## src/rtl/microprocessor_pkg.sv

```systemverilog
// Shared definitions for the ID/EX stage: control-bundle widths, bit
// positions inside the bundles and the all-zero bubble encodings.
package microprocessor_pkg;

    localparam int WB_W   = 2;  // {regWrite, memToReg}
    localparam int MEM_W  = 3;  // {branch, memRead, memWrite}
    localparam int CALC_W = 4;  // {regDst, aluOp1, aluOp0, aluSrc}

    localparam int MEM_READ_BIT = 1;

    localparam logic [WB_W-1:0]   WB_BUBBLE   = '0;
    localparam logic [MEM_W-1:0]  MEM_BUBBLE  = '0;
    localparam logic [CALC_W-1:0] CALC_BUBBLE = '0;

    // A load is the only instruction whose result is late enough to need a stall.
    function automatic logic is_load(input logic [MEM_W-1:0] mem_ctrl);
        return mem_ctrl[MEM_READ_BIT];
    endfunction

endpackage

```

## src/rtl/id_ex_stage_if.sv

```systemverilog
// Bus between the decoder side (ID) and the ID/EX register.
// master: the decode stage / testbench that drives ID values and flush.
// slave : the ID/EX register that returns registered EX values and stall.
// Handshake: there is no valid/ready pair; idValid marks a real ID
// instruction, exValid marks a real EX instruction, and stall (combinational)
// tells upstream to hold PC and IF/ID during the current cycle.
interface id_ex_stage_if #(
    parameter int DATA_WIDTH     = 32,
    parameter int REG_ADDR_WIDTH = 5
);
    // ID side
    logic [1:0]                writeBackControlIn;
    logic [2:0]                memAccessControlIn;
    logic [3:0]                calculationControlIn;
    logic                      idValid;
    logic                      idUsesRt;
    logic [DATA_WIDTH-1:0]     readData1In;
    logic [DATA_WIDTH-1:0]     readData2In;
    logic [DATA_WIDTH-1:0]     signExtIn;
    logic [DATA_WIDTH-1:0]     pcPlus4In;
    logic [REG_ADDR_WIDTH-1:0] rsIn;
    logic [REG_ADDR_WIDTH-1:0] rtIn;
    logic [REG_ADDR_WIDTH-1:0] rdIn;
    logic                      flush;
    // EX side
    logic [1:0]                writeBackControlOut;
    logic [2:0]                memAccessControlOut;
    logic [3:0]                calculationControlOut;
    logic                      exValid;
    logic [DATA_WIDTH-1:0]     readData1Out;
    logic [DATA_WIDTH-1:0]     readData2Out;
    logic [DATA_WIDTH-1:0]     signExtOut;
    logic [DATA_WIDTH-1:0]     pcPlus4Out;
    logic [REG_ADDR_WIDTH-1:0] rsOut;
    logic [REG_ADDR_WIDTH-1:0] rtOut;
    logic [REG_ADDR_WIDTH-1:0] rdOut;
    logic                      stall;

    modport master (
        output writeBackControlIn, memAccessControlIn, calculationControlIn,
               idValid, idUsesRt, readData1In, readData2In, signExtIn,
               pcPlus4In, rsIn, rtIn, rdIn, flush,
        input  writeBackControlOut, memAccessControlOut, calculationControlOut,
               exValid, readData1Out, readData2Out, signExtOut, pcPlus4Out,
               rsOut, rtOut, rdOut, stall
    );

    modport slave (
        input  writeBackControlIn, memAccessControlIn, calculationControlIn,
               idValid, idUsesRt, readData1In, readData2In, signExtIn,
               pcPlus4In, rsIn, rtIn, rdIn, flush,
        output writeBackControlOut, memAccessControlOut, calculationControlOut,
               exValid, readData1Out, readData2Out, signExtOut, pcPlus4Out,
               rsOut, rtOut, rdOut, stall
    );
endinterface

```

## src/rtl/hazard_detect_unit.sv

```systemverilog
// Load-use hazard detector: purely combinational. Raises stall when the
// instruction in EX is a load whose rt is a source of the ID instruction.
// A flush kills ID anyway, so it suppresses the stall and fetch redirects.
module hazard_detect_unit #(
    parameter int REG_ADDR_WIDTH = 5
) (
    input  logic                      ex_valid_i,
    input  logic                      ex_mem_read_i,
    input  logic                      id_valid_i,
    input  logic                      id_uses_rt_i,
    input  logic                      flush_i,
    input  logic [REG_ADDR_WIDTH-1:0] ex_rt_i,
    input  logic [REG_ADDR_WIDTH-1:0] id_rs_i,
    input  logic [REG_ADDR_WIDTH-1:0] id_rt_i,
    output logic                      stall_o
);
    // Register 0 is deliberately not special-cased; a stall on $0 is harmless.
    always_comb begin
        stall_o = ex_valid_i & ex_mem_read_i & id_valid_i & ~flush_i
                & ((ex_rt_i == id_rs_i) | (id_uses_rt_i & (ex_rt_i == id_rt_i)));
    end
endmodule

```

## src/rtl/id_ex_stage.sv

```systemverilog
// ID/EX pipeline register with load-use hazard bubble insertion and MEM flush.
// Optional feature: define ID_EX_STALL_COUNT_EN to add a saturating 16-bit
// stallCount output counting edges on which stall was high.
module id_ex_stage
    import microprocessor_pkg::*;
#(
    parameter int DATA_WIDTH     = 32,
    parameter int REG_ADDR_WIDTH = 5
) (
    input  logic          clk,
    input  logic          reset,
    id_ex_stage_if.slave  bus
`ifdef ID_EX_STALL_COUNT_EN
    ,
    output logic [15:0]   stallCount
`endif
);
    logic [WB_W-1:0]           wb_q,   wb_d;
    logic [MEM_W-1:0]          mem_q,  mem_d;
    logic [CALC_W-1:0]         calc_q, calc_d;
    logic                      valid_q, valid_d;
    logic [DATA_WIDTH-1:0]     rd1_q, rd2_q, sext_q, pc4_q;
    logic [REG_ADDR_WIDTH-1:0] rs_q, rt_q, rd_q;
    logic                      stall_w;

    hazard_detect_unit #(.REG_ADDR_WIDTH(REG_ADDR_WIDTH)) u_hazard (
        .ex_valid_i    (valid_q),
        .ex_mem_read_i (is_load(mem_q)),
        .id_valid_i    (bus.idValid),
        .id_uses_rt_i  (bus.idUsesRt),
        .flush_i       (bus.flush),
        .ex_rt_i       (rt_q),
        .id_rs_i       (bus.rsIn),
        .id_rt_i       (bus.rtIn),
        .stall_o       (stall_w)
    );

    // Next control: flush or stall load a bubble; otherwise capture, with
    // an invalid ID instruction also producing zero control.
    always_comb begin
        wb_d    = WB_BUBBLE;
        mem_d   = MEM_BUBBLE;
        calc_d  = CALC_BUBBLE;
        valid_d = 1'b0;
        if (!bus.flush && !stall_w && bus.idValid) begin
            wb_d    = bus.writeBackControlIn;
            mem_d   = bus.memAccessControlIn;
            calc_d  = bus.calculationControlIn;
            valid_d = 1'b1;
        end
    end

    // Pipeline register; data/specifiers capture every edge, bubbles only zero control.
    always_ff @(posedge clk or posedge reset) begin
        if (reset) begin
            wb_q    <= WB_BUBBLE;
            mem_q   <= MEM_BUBBLE;
            calc_q  <= CALC_BUBBLE;
            valid_q <= 1'b0;
            rd1_q   <= '0;
            rd2_q   <= '0;
            sext_q  <= '0;
            pc4_q   <= '0;
            rs_q    <= '0;
            rt_q    <= '0;
            rd_q    <= '0;
        end else begin
            wb_q    <= wb_d;
            mem_q   <= mem_d;
            calc_q  <= calc_d;
            valid_q <= valid_d;
            rd1_q   <= bus.readData1In;
            rd2_q   <= bus.readData2In;
            sext_q  <= bus.signExtIn;
            pc4_q   <= bus.pcPlus4In;
            rs_q    <= bus.rsIn;
            rt_q    <= bus.rtIn;
            rd_q    <= bus.rdIn;
        end
    end

`ifdef ID_EX_STALL_COUNT_EN
    logic [15:0] stall_cnt_q;

    // Saturating count of stall cycles.
    always_ff @(posedge clk or posedge reset) begin
        if (reset) begin
            stall_cnt_q <= '0;
        end else if (stall_w && (stall_cnt_q != 16'hFFFF)) begin
            stall_cnt_q <= stall_cnt_q + 16'd1;
        end
    end

    assign stallCount = stall_cnt_q;
`endif

    assign bus.writeBackControlOut   = wb_q;
    assign bus.memAccessControlOut   = mem_q;
    assign bus.calculationControlOut = calc_q;
    assign bus.exValid               = valid_q;
    assign bus.readData1Out          = rd1_q;
    assign bus.readData2Out          = rd2_q;
    assign bus.signExtOut            = sext_q;
    assign bus.pcPlus4Out            = pc4_q;
    assign bus.rsOut                 = rs_q;
    assign bus.rtOut                 = rt_q;
    assign bus.rdOut                 = rd_q;
    assign bus.stall                 = stall_w;
endmodule
```

## src/flat_wrapper.sv

```systemverilog
// flat-port wrapper written by rule: the top's interface ports become plain ports
module id_ex_stage_flat import microprocessor_pkg::*;
#(
    parameter int DATA_WIDTH     = 32,
    parameter int REG_ADDR_WIDTH = 5
)
  (clk, reset, bus_writeBackControlIn, bus_memAccessControlIn, bus_calculationControlIn, bus_idValid, bus_idUsesRt, bus_readData1In, bus_readData2In, bus_signExtIn, bus_pcPlus4In, bus_rsIn, bus_rtIn, bus_rdIn, bus_flush, bus_writeBackControlOut, bus_memAccessControlOut, bus_calculationControlOut, bus_exValid, bus_readData1Out, bus_readData2Out, bus_signExtOut, bus_pcPlus4Out, bus_rsOut, bus_rtOut, bus_rdOut, bus_stall);
  id_ex_stage_if #(.DATA_WIDTH(DATA_WIDTH), .REG_ADDR_WIDTH(REG_ADDR_WIDTH)) bus_i ();
  input  logic clk;
  input  logic reset;
  input wire logic [$bits(bus_i.writeBackControlIn)-1:0] bus_writeBackControlIn;
  input wire logic [$bits(bus_i.memAccessControlIn)-1:0] bus_memAccessControlIn;
  input wire logic [$bits(bus_i.calculationControlIn)-1:0] bus_calculationControlIn;
  input wire logic [$bits(bus_i.idValid)-1:0] bus_idValid;
  input wire logic [$bits(bus_i.idUsesRt)-1:0] bus_idUsesRt;
  input wire logic [$bits(bus_i.readData1In)-1:0] bus_readData1In;
  input wire logic [$bits(bus_i.readData2In)-1:0] bus_readData2In;
  input wire logic [$bits(bus_i.signExtIn)-1:0] bus_signExtIn;
  input wire logic [$bits(bus_i.pcPlus4In)-1:0] bus_pcPlus4In;
  input wire logic [$bits(bus_i.rsIn)-1:0] bus_rsIn;
  input wire logic [$bits(bus_i.rtIn)-1:0] bus_rtIn;
  input wire logic [$bits(bus_i.rdIn)-1:0] bus_rdIn;
  input wire logic [$bits(bus_i.flush)-1:0] bus_flush;
  output wire logic [$bits(bus_i.writeBackControlOut)-1:0] bus_writeBackControlOut;
  output wire logic [$bits(bus_i.memAccessControlOut)-1:0] bus_memAccessControlOut;
  output wire logic [$bits(bus_i.calculationControlOut)-1:0] bus_calculationControlOut;
  output wire logic [$bits(bus_i.exValid)-1:0] bus_exValid;
  output wire logic [$bits(bus_i.readData1Out)-1:0] bus_readData1Out;
  output wire logic [$bits(bus_i.readData2Out)-1:0] bus_readData2Out;
  output wire logic [$bits(bus_i.signExtOut)-1:0] bus_signExtOut;
  output wire logic [$bits(bus_i.pcPlus4Out)-1:0] bus_pcPlus4Out;
  output wire logic [$bits(bus_i.rsOut)-1:0] bus_rsOut;
  output wire logic [$bits(bus_i.rtOut)-1:0] bus_rtOut;
  output wire logic [$bits(bus_i.rdOut)-1:0] bus_rdOut;
  output wire logic [$bits(bus_i.stall)-1:0] bus_stall;
  assign bus_i.writeBackControlIn = bus_writeBackControlIn;
  assign bus_i.memAccessControlIn = bus_memAccessControlIn;
  assign bus_i.calculationControlIn = bus_calculationControlIn;
  assign bus_i.idValid = bus_idValid;
  assign bus_i.idUsesRt = bus_idUsesRt;
  assign bus_i.readData1In = bus_readData1In;
  assign bus_i.readData2In = bus_readData2In;
  assign bus_i.signExtIn = bus_signExtIn;
  assign bus_i.pcPlus4In = bus_pcPlus4In;
  assign bus_i.rsIn = bus_rsIn;
  assign bus_i.rtIn = bus_rtIn;
  assign bus_i.rdIn = bus_rdIn;
  assign bus_i.flush = bus_flush;
  assign bus_writeBackControlOut = bus_i.writeBackControlOut;
  assign bus_memAccessControlOut = bus_i.memAccessControlOut;
  assign bus_calculationControlOut = bus_i.calculationControlOut;
  assign bus_exValid = bus_i.exValid;
  assign bus_readData1Out = bus_i.readData1Out;
  assign bus_readData2Out = bus_i.readData2Out;
  assign bus_signExtOut = bus_i.signExtOut;
  assign bus_pcPlus4Out = bus_i.pcPlus4Out;
  assign bus_rsOut = bus_i.rsOut;
  assign bus_rtOut = bus_i.rtOut;
  assign bus_rdOut = bus_i.rdOut;
  assign bus_stall = bus_i.stall;
  id_ex_stage #(.DATA_WIDTH(DATA_WIDTH), .REG_ADDR_WIDTH(REG_ADDR_WIDTH)) u_core (.clk(clk), .reset(reset), .bus(bus_i));
endmodule
```

## config.mk

```make
export PLATFORM = asap7
export DESIGN_NAME = id_ex_stage_flat
export DESIGN_NICKNAME = d
export VERILOG_FILES = /design/src/rtl/microprocessor_pkg.sv /design/src/rtl/id_ex_stage_if.sv /design/src/rtl/hazard_detect_unit.sv /design/src/rtl/id_ex_stage.sv /design/src/flat_wrapper.sv
export SDC_FILE = /design/constraint.sdc
export NUM_CORES = 1
export LEC_CHECK = 0
export BUFFER_PORTS_ARGS = -buffer_cell BUFx2_ASAP7_75t_R
export CORE_ASPECT_RATIO = 1.5
export CORE_MARGIN = 1.2
export CORE_UTILIZATION = 24
export CORNER = TC
export CTS_CLUSTER_SIZE = 12
export DETAILED_ROUTE_END_ITERATION = 6
export PLACE_DENSITY = 0.5
export SLEW_MARGIN = 20
export SYNTH_ARGS = -nofsm -noshare
export SYNTH_HDL_FRONTEND = slang
export SYNTH_SLANG_ARGS = --single-unit
```

## constraint.sdc

```tcl
# times in ps, capacitances in fF
create_clock -name clk -period 1120 [get_ports clk]
set_input_delay 224 -clock clk [delete_from_list [all_inputs] [get_ports clk]]
set_output_delay 224 -clock clk [all_outputs]
set_load 1 [all_outputs]
```

== Word-level counts from Yosys, hierarchy flattened ==
Index checks and enable logic that the tools add are counted.

* Flip-flop bits (word level): 153
* Input bits: 157
* Output and inout bits: 154
* Logic and storage cells: 28

* Equality and inequality tests: 2
* Muxes and demuxes: 4
* Bitwise logic cells: 7
* Reductions and logical operators: 4

{| class="wikitable"
|+ Operators by type and width
! kind !! count
|-
| $eq 5x5->1 || 2
|-
| $and 1x1->1 || 5
|-
| $mux 4 || 1
|-
| $mux 3 || 1
|-
| $logic_and 1x1->1 || 2
|-
| $logic_not 1->1 || 2
|-
| $mux 2 || 1
|-
| $mux 1 || 1
|-
| $not 1->1 || 1
|-
| $or 1x1->1 || 1
|}

== Longest topological paths before layout ==
Gate-level depths: netlist of run 1.

* Word-level depth: 8
* Mapped depth: 5
* Gate-level depth less buffers: 4

== Modules after synthesis ==
A second synthesis of run 1 with hierarchy kept.

* Cell total of the unflattened synthesis: 338
* Area total of the unflattened synthesis: 68.497 sq um

{| class="wikitable"
|+ Modules (own cells, without submodules)
! module !! instances !! cells each !! area each (sq um) !! seq. area each (sq um)
|-
| id_ex_stage || 1 || 321 || 66.193 || 57.999
|-
| hazard_detect_unit || 1 || 17 || 2.304 || 0.000
|}

== Worst setup path after synthesis of run 1 ==
OpenSTA, ideal clock, no wires.

* Kind: input-to-output
* From: input bus_rtIn[0]
* To: output bus_stall
* Arrival: 336.3 ps
* Data required time: 896.0 ps
* Path slack: 559.7 ps
* Stages on the path: 5
* Buffers on the path: 1
* Cells stage by stage: XOR2x2 -> AND4x1 -> AOI22x1 -> BUFx6f -> INVx1

* Cells in the longest elaborated chain, start to end: 4

{| class="wikitable"
|+ RTL lines
! what !! line !! RTL
|-
| from (decl) || flat_wrapper.sv:21 || <nowiki>input wire logic [$bits(bus_i.rtIn)-1:0] bus_rtIn;</nowiki>
|-
| $eq 5x5->1 || hazard_detect_unit.sv:20 || <nowiki>& ((ex_rt_i == id_rs_i) | (id_uses_rt_i & (ex_rt_i == id_rt_i)));</nowiki>
|-
| $and 1x1->1 || hazard_detect_unit.sv:20 ||
|-
| $or 1x1->1 || hazard_detect_unit.sv:20 ||
|-
| $and 1x1->1 || hazard_detect_unit.sv:20 ||
|-
| to (decl) || flat_wrapper.sv:35 || <nowiki>output wire logic [$bits(bus_i.stall)-1:0] bus_stall;</nowiki>
|}

Every way passes these cells.

== Final worst setup path of run 1 ==
Ends and elaborated chain as after synthesis.

==> results.sh, run 1 <==
export IMPL_status="completed"
export IMPL_final_util=0.383
export IMPL_vdd_drop_max_v=0.000953
export IMPL_wl_per_cell_um=1.86
export IMPL_crit_path_max_fanout=11
export IMPL_maxCapViolCount=0
export IMPL_seq_area_frac_synth=0.846
export IMPL_combPwrFrac=0.111
export IMPL_hold_path_class="in -> reg"
export IMPL_pwr_share_clk=0.450
export IMPL_ant_nets=0
export IMPL_fin_hold_ws_ps=139
export IMPL_maxSlewViolCount=0
export IMPL_cts_max_level=4
export IMPL_synth_seq_cells=153
export IMPL_grt_use_m2=0.0916
export IMPL_busiest_layer="M3"
export IMPL_ys_warn_count=1
export IMPL_routed_via_count=4467
export IMPL_synth_cells=339
export IMPL_ys_types=15
export IMPL_cts_setup_buffers=0
export IMPL_row_count=76
export IMPL_p_int_uw=232
export IMPL_insertion_delay_ps=85
export IMPL_drt_initial_drc_count=63
export IMPL_die_y_um=23.1
export IMPL_dp_hpwl_mm=1.54
export IMPL_grt_util_all_layers=0.0612
export IMPL_synth_area_um2=68.5
export IMPL_max_freq_mhz=1640
export IMPL_initial_core_util=0.243
export IMPL_switchingPower_uw=78.6
export IMPL_powerDensity_nw_per_um2=2880
export IMPL_layout_drive_gt1_share=0.433
export IMPL_cts_root_buf="BUFx4"
export IMPL_ctsResizeCount=0
export IMPL_place_ws_ps=511
export IMPL_cts_sinks=153
export IMPL_ctsHoldBuffers=0
export IMPL_syn_to_final_growth_pct=57.3
export IMPL_end_kind="primary output"
export IMPL_grt_pass1_vias=4618
export IMPL_finalSetupViolCount=0
export IMPL_clkTransAtPathRegs_ps=16
export IMPL_cp_required_ps=896
export IMPL_criticalPathCategory="in -> out"
export IMPL_grt_util_m4=0.0520
export IMPL_place_gp_congestion=0.537
export IMPL_p_leak_nw=64.5
export IMPL_grt_pass1_wl_mm=2.69
export IMPL_pwr_share_seq=0.439
export IMPL_dr_pass1_iters=4
export IMPL_grt_max_degree=93
export IMPL_drc=0
export IMPL_antennaDiodeCount=0
export IMPL_port_buffers=310
export IMPL_clockBufferDepth=2
export IMPL_rsz0062_at_grt="no"
export IMPL_cts_tree="done"
export IMPL_setup_slack_ps=510
export IMPL_dieArea_um2=374
export IMPL_min_period_ps=610
export IMPL_final_nets=978
export IMPL_die_w_um=16.2
export IMPL_cts_made_buffers=17
export IMPL_worstMarginPinSlew_ps=191
export IMPL_fin_crit_sh=0.545
export IMPL_via_per_inst=4.55
export IMPL_nFillCells=1427
export IMPL_avgSynthCellArea_um2=0.202
export IMPL_coreArea_um2=281
export IMPL_startpoint_type="input port"
export IMPL_relSlewSlack=0.403
export IMPL_grtUsagem3=0.107
export IMPL_worstPathArrival_ps=386
export IMPL_totalWireLength_mm=1.83
export IMPL_swShare=0.253
export IMPL_grt_overflow=0
export IMPL_hold_viol_final=0
export IMPL_fin_tns_setup_ps=0
export IMPL_pin_count=311
export IMPL_skew_ps=4.37
## metrics by stage
step / cell area [um^2] / power [mW] / instances
after floorplan: 75.2 / 0.153 / 491
after global placement: 102 / 0.173 / 952
after detailed placement: 102 / 0.173 / 952
after CTS: 107 / 0.314 / 980
after global routing: 108 / 0.323 / 982
final: 108 / 0.311 / 982
## registers in the layout (all words and copies together), names as in the netlist
| signal | count |
|---|---|
| u_core.bus.pcPlus4Out | 32 |
| u_core.bus.readData1Out | 32 |
| u_core.bus.readData2Out | 32 |
| u_core.bus.signExtOut | 32 |
| u_core.bus.rdOut | 5 |
| u_core.bus.rsOut | 5 |
| u_core.bus.rtOut | 5 |
| u_core.bus.calculationControlOut | 4 |
| u_core.bus.memAccessControlOut | 3 |
| u_core.bus.writeBackControlOut | 2 |
| u_core.bus.exValid | 1 |
## worst max-delay path, cell delays in order
cell and delay [ps]:
BUFx2 17, XOR2x2 33, AND4x1 34, AOI22x1 35, INVx1 18, BUFx2 22
## per-layer routing
layer,routed length [um],vias up
M7,0,-
M6,0,0
M1,-,1691
M5,293,0
M4,281,195
M2,497,2198
M3,758,383
## kinds of logic (layout without fill, tap and decap cells)
family / after synthesis / after routing / synth area share
buffers and inverters: 158 / 497 / 0.103
AO/OA/AOI/OAI: 1 / 1 / 0.00213
AND/OR/NAND/NOR: 16 / 16 / 0.0240
XOR/XNOR: 10 / 10 / 0.0240
other: 1 / 153 / 0.000638
flip-flops: 153 / 153 / 0.846
## cell type report
class	count	area (um^2)	area share
Clock buffer	22	4.30	0.0399
Tap cell	152	4.43	0.0411
Multi-Input combinational cell	27	3.44	0.0319
Timing Repair Buffer	313	23.6	0.219
Sequential cell	153	58.0	0.538
Inverter	156	6.87	0.0637
Tie cell	153	6.69	0.0621
Clock inverter	6	0.481	0.00446
## worst paths after layout
kind / slack, ps / cells past startpoint / start / end
setup / recovery: 510 / 6 / bus_rtIn[0] / bus_stall
min in group asynchronous: 141 / 2 / reset / u_core.bus.readData1Out[28]
setup reg to reg: 879 / 4 / u_core.bus.rtOut[1] / u_core.bus.calculationControlOut[0]
max in group asynchronous: 839 / 4 / reset / u_core.bus.rdOut[0]
hold reg to reg: 145 / 4 / u_core.bus.memAccessControlOut[1] / u_core.bus.memAccessControlOut[0]
hold / removal: 139 / 1 / bus_pcPlus4In[17] / u_core.bus.pcPlus4Out[17]
## synthesized netlist by cell type
| library cell | instances | share of area |
|---|---|---|
| AND2x2 | 1 | 0.0013 |
| AND2x4 | 1 | 0.0021 |
| AND3x1 | 1 | 0.0013 |
| AND3x2 | 8 | 0.012 |
| AND4x1 | 3 | 0.0045 |
| AND5x1 | 1 | 0.0017 |
| AOI22x1 | 1 | 0.0021 |
| BUFx2 | 1 | 0.0011 |
| BUFx6f | 1 | 0.0021 |
| DFFASRHQNx1 | 153 | 0.85 |
| INVx1 | 156 | 0.10 |
| NOR2x1 | 1 | 0.0013 |
| TIEHIx1 | 1 | 0.00064 |
| XOR2x1 | 3 | 0.0077 |
| XOR2x2 | 7 | 0.016 |
## cells in the final DEF, fill, tap and decap left out
cell type    count
BUFx2          310
AND3x2           8
TIEHIx1        153
BUFx3            1
DFFASRHQNx1    153
INVx4            4
BUFx4            1
AND2x4           1
AND2x2           1
AOI22x1          1
NOR2x1           1
BUFx24           2
INVx1          155
XOR2x2           7
AND4x1           3
AND5x1           1
XOR2x1           3
AND3x1           1
BUFx8            3
BUFx10          18
INVx3            3
## power groups by stage
stage	registers [mW]	logic [mW]	clock network (mW)
6_report	0.136	0.0346	0.140
5_1_grt	0.137	0.0372	0.149
4_1_cts	0.136	0.0343	0.144
3_5_place_dp	0.139	0.0342	0
3_3_place_gp	0.139	0.0340	0
2_1_floorplan	0.140	0.0129	0
Power figures use the tool's default switching activity.
==> run 2, diff against run 1 <==
- PLACE_DENSITY: 0.5 -> 0.51
- clock period: 1120 -> 540 ps (I/O delays scaled with it)
==> run 2 against run 1 <==
  * Clock skew is 0.68 ps higher
  * Global-route usage grew 0.10 points
  * Combinational power is 110% higher
  * Clock power up 110%
  * Sequential share of layout area fell by 0.13 points
  * Final cell count rose by 0.20%
  * Largest power group unchanged
  * Register-to-register slack lost 580 ps
  * Utilization up 0.093 points
  * Highest routed layer unchanged
  * First-iteration DRC count up 14%
==> results.sh, run 2 (synthesized netlist as in run 1, its figures left out) <==
export IMPL_startpoint_type="flip-flop"
export IMPL_cts_root_buf="BUFx4"
export IMPL_ctsResizeCount=0
export IMPL_dr_pass1_iters=3
export IMPL_drc=0
export IMPL_port_buffers=310
export IMPL_min_period_ps=420
export IMPL_syn_to_final_growth_pct=57.7
export IMPL_grt_pass1_vias=4660
export IMPL_powerDensity_nw_per_um2=6020
export IMPL_totalWireLength_mm=1.85
export IMPL_placed_cell_area_um2=102
export IMPL_end_kind="primary output"
export IMPL_die_y_um=23.1
export IMPL_initial_core_util=0.243
export IMPL_cp_required_ps=432
export IMPL_finalPower_uw=651
export IMPL_ctsHoldBuffers=0
export IMPL_maxCapViolCount=0
export IMPL_grt_overflow=0
export IMPL_cts_setup_buffers=0
export IMPL_seq_area_um2=58.0
export IMPL_final_cell_mix="BUFx2 (312), INVx1 (155), DFFASRHQNx1 (153), TIEHIx1 (153), BUFx10 (19)"
export IMPL_max_freq_mhz=2380
export IMPL_via_per_inst=4.61
export IMPL_fin_hold_ws_ps=21.9
export IMPL_coreArea_um2=281
export IMPL_dieArea_um2=374
export IMPL_cp_slowest_cell="DFFASRHQNx1"
export IMPL_antennaDiodeCount=0
export IMPL_criticalPathCategory="reg -> out"
export IMPL_die_w_um=16.2
export IMPL_cts_tree="done"
export IMPL_max_stage_delay_ps=71
export IMPL_final_area_um2=108
export IMPL_fin_tns_setup_ps=0
export IMPL_pin_count=311
export IMPL_drt_initial_drc_count=72
export IMPL_rrSetupSlack_ps=300
export IMPL_final_util=0.384
export IMPL_grt_max_degree=98
export IMPL_clockBufferDepth=2
export IMPL_maxSlewViolCount=0
export IMPL_dp_hpwl_mm=1.55
export IMPL_layout_drive_gt1_share=0.434
export IMPL_ant_nets=0
export IMPL_clkTransAtPathRegs_ps=16
export IMPL_cts_max_level=4
export IMPL_relSlewSlack=0.737
export IMPL_insertion_delay_ps=86
export IMPL_final_nets=979
export IMPL_nFillCells=1417
export IMPL_status="completed"
export IMPL_fin_crit_sh=0.777
export IMPL_vdd_drop_max_v=0.00195
export IMPL_cp_cell_sequence="XOR2x2 > AND4x1 > AOI22x1 > INVx1 > BUFx2"
export IMPL_cts_sinks=153
export IMPL_p_leak_nw=64.9
export IMPL_worstPathArrival_ps=312
export IMPL_cts_made_buffers=17
export IMPL_grt_pass1_wl_mm=2.71
export IMPL_place_gp_congestion=0.542
export IMPL_skew_ps=5.05
export IMPL_grt_util_all_layers=0.0622
export IMPL_multi_input_area_um2=3.44
export IMPL_hold_viol_final=0
export IMPL_worstMarginPinSlew_ps=84.2
export IMPL_routed_via_count=4532
export IMPL_cp_buffers_inverters=2
export IMPL_crit_path_max_fanout=11
export IMPL_rsz0062_at_grt="no"
export IMPL_row_count=76
export IMPL_final_common_cell="BUFx2"
export IMPL_hold_path_class="in -> reg"
export IMPL_wl_per_cell_um=1.88
export IMPL_critPathTopFamily="flip-flops"
export IMPL_finalSetupViolCount=0
## run 2: path summary, 6_finish.rpt
check / cells after the start / from / end
max in group asynchronous: 4 / reset / u_core.bus.rdOut[4]
hold reg to reg: 4 / u_core.bus.memAccessControlOut[1] / u_core.bus.calculationControlOut[2]
min in group asynchronous: 2 / reset / u_core.bus.readData1Out[28]
hold / removal: 1 / bus_readData2In[11] / u_core.bus.readData2Out[11]
setup / recovery: 5 / u_core.bus.rtOut[0] / bus_stall
setup reg to reg: 4 / u_core.bus.rtOut[1] / u_core.bus.calculationControlOut[0]
## run 2: worst reg2reg max path, delay by kind of cell (launching register included)
family	cells	stage delay (ps)
flip-flops	1	76
AND/OR/NAND/NOR	2	68
AO/OA/AOI/OAI	1	44
XOR/XNOR	1	33
## run 2: final cells by class
class | instances | area share
tap | 152 | 0.0410
timing repair buffer | 314 | 0.219
inverter | 156 | 0.0636
sequential | 153 | 0.537
multi-input combinational | 27 | 0.0318
clock inverter | 5 | 0.00391
tie | 153 | 0.0619
clock buffer | 24 | 0.0414
## run 2: where the power goes
group	switching [mW]	internal, mW
sequential	0.00542	0.277
clock	0.123	0.173
combinational	0.0354	0.0368
total	0.164	0.487
## run 2: routing by layer
| layer | track usage | wire length, um |
|---|---|---|
| M6 | 0 | 0 |
| M7 | 0 | 0 |
| M4 | 0.0552 | 294 |
| M2 | 0.0901 | 478 |
| M3 | 0.111 | 795 |
| M5 | 0.0579 | 285 |
## run 2: per-stage QoR
stage	setup WS, ps	cells
2_1_floorplan	16.8	491
3_3_place_gp	158	953
3_5_place_dp	157	953
4_1_cts	114	982
5_1_grt	100	984
6_report	120	984
==> run 3, diff against run 2 <==
- clock period: 540 -> 386 ps (I/O delays scaled with it)
==> run 3 against run 2 <==
  * Utilization is 4.0 points higher
  * Clock skew barely moved
  * Sequential power grew 40%
  * Worst setup slack lost 95 ps
  * Largest power group unchanged
==> results.sh, run 3 (synthesized netlist as in run 1, its figures left out) <==
export IMPL_dr_pass1_iters=3
export IMPL_worstMarginPinSlew_ps=191
export IMPL_die_y_um=23.1
export IMPL_maxCapViolCount=0
export IMPL_skew_ps=5.02
export IMPL_insertion_delay_ps=85
export IMPL_cp_buffers_inverters=2
export IMPL_grt_overflow=0
export IMPL_rsz0062_at_grt="no"
export IMPL_totalWireLength_mm=1.93
export IMPL_p_leak_nw=75.4
export IMPL_relSlewSlack=0.405
export IMPL_status="completed"
export IMPL_critPathTopFamily="flip-flops"
export IMPL_finalSetupViolCount=0
export IMPL_vdd_drop_max_v=0.00289
export IMPL_fin_crit_sh=0.935
export IMPL_fin_tns_setup_ps=0
export IMPL_maxSlewViolCount=0
export IMPL_ant_nets=0
export IMPL_cts_root_buf="BUFx4"
export IMPL_startpoint_type="flip-flop"
export IMPL_hold_path_class="in -> async"
export IMPL_clkTransAtPathRegs_ps=17
export IMPL_cts_tree="done"
export IMPL_ctsResizeCount=0
export IMPL_cts_max_level=4
export IMPL_powerDensity_nw_per_um2=8130
export IMPL_min_period_ps=361
export IMPL_grt_max_degree=61
export IMPL_clockBufferDepth=2
export IMPL_cts_sinks=153
export IMPL_routed_via_count=5298
export IMPL_coreArea_um2=281
export IMPL_worstPathArrival_ps=284
export IMPL_place_ws_ps=68.8
export IMPL_cp_required_ps=309
export IMPL_pin_count=311
export IMPL_grt_pass1_vias=5428
export IMPL_drt_initial_drc_count=61
export IMPL_via_per_inst=4.64
export IMPL_criticalPathCategory="reg -> out"
export IMPL_final_cell_mix="BUFx2 (465), INVx1 (155), DFFASRHQNx1 (153), TIEHIx1 (153), BUFx10 (19)"
export IMPL_row_count=76
export IMPL_antennaDiodeCount=0
export IMPL_cp_slowest_cell="DFFASRHQNx1"
export IMPL_final_nets=1135
export IMPL_grt_pass1_wl_mm=2.89
export IMPL_initial_core_util=0.243
export IMPL_dieArea_um2=374
export IMPL_syn_to_final_growth_pct=74.2
export IMPL_crit_path_max_fanout=3
export IMPL_setup_slack_ps=24.9
export IMPL_max_stage_delay_ps=73
export IMPL_dp_hpwl_mm=1.53
export IMPL_wl_per_cell_um=1.69
export IMPL_max_freq_mhz=2770
export IMPL_cp_cell_sequence="XOR2x2 > AND4x1 > AOI22x1 > INVx1 > BUFx2"
export IMPL_place_gp_congestion=0.556
export IMPL_die_w_um=16.2
export IMPL_hold_viol_final=0
export IMPL_grt_util_all_layers=0.0636
export IMPL_cts_made_buffers=17
export IMPL_layout_drive_gt1_share=0.525
export IMPL_port_buffers=310
export IMPL_final_common_cell="BUFx2"
export IMPL_drc=0
export IMPL_end_kind="primary output"
## run 3: cell types whose count changed in the layout (fill, tap and decap cells not counted), sizes merged
cell	change
BUF	+157
INV	+2
## run 3: worst paths after layout
kind	from	endpoint	slack, ps	cells past startpoint
max reg2reg	u_core.bus.rtOut[1]	u_core.bus.writeBackControlOut[1]	145	5
max	u_core.bus.rtOut[3]	bus_stall	25	5
min in group clk	bus_readData1In[0]	u_core.bus.readData1Out[0]	9	2
min	reset	u_core.bus.readData1Out[0]	8	2
min reg2reg	u_core.bus.memAccessControlOut[1]	u_core.bus.writeBackControlOut[0]	148	5
max in group asynchronous	reset	u_core.bus.readData2Out[8]	265	3
## run 3: where the power goes
group	internal (mW)	switching, mW
Clock	0.265	0.182
Combinational	0.0694	0.0576
Sequential	0.388	0.00773
## run 3: area by class of cell
class                   instances  area, um^2
repair buffers                470        34.5
flip-flops and latches        153        58.0
tie cells                     153        6.69
multi-input cells              27        3.44
fillers                      1421         162
inverters                     156        6.87
clock buffers                  25        4.86
clock inverters                 7       0.627
well taps                     152        4.43
## run 3: timing repair
action / in CTS / in global routing
hold buffers: 143 / 12
setup endpoints to repair: 1 / 0
setup buffers: 1 / 0
hold endpoints to repair: 143 / 12
## run 3: layer usage
layer / vias to the layer above / wire, um / track usage
M3: 436 / 962 / 0.131
M7: - / 0 / 0
M1: 2010 / - / -
M5: 0 / 170 / 0.0363
M2: 2653 / 557 / 0.105
M4: 199 / 240 / 0.0416
M6: 0 / 0 / 0
## run 3: per-stage QoR
step                 util  power, mW  hold WS [ps]  std cells  cell area [um^2]
finish              0.424      0.970          8.10       1143               119
global route        0.424       1.00         -1.05       1143               119
CTS                 0.421      0.980         0.466       1131               118
detailed placement  0.364      0.504          82.7        955               102
global placement    0.364      0.503          82.6        955               102
floorplan               -      0.441          66.8        491              75.2
## run 3: worst reg2reg max path, stage delays in order, from the launching register on
cell	delay, ps
DFFASRHQNx1	77
XOR2x1	34
AND5x1	29
AOI22x1	19
BUFx3	31
AND3x2	32
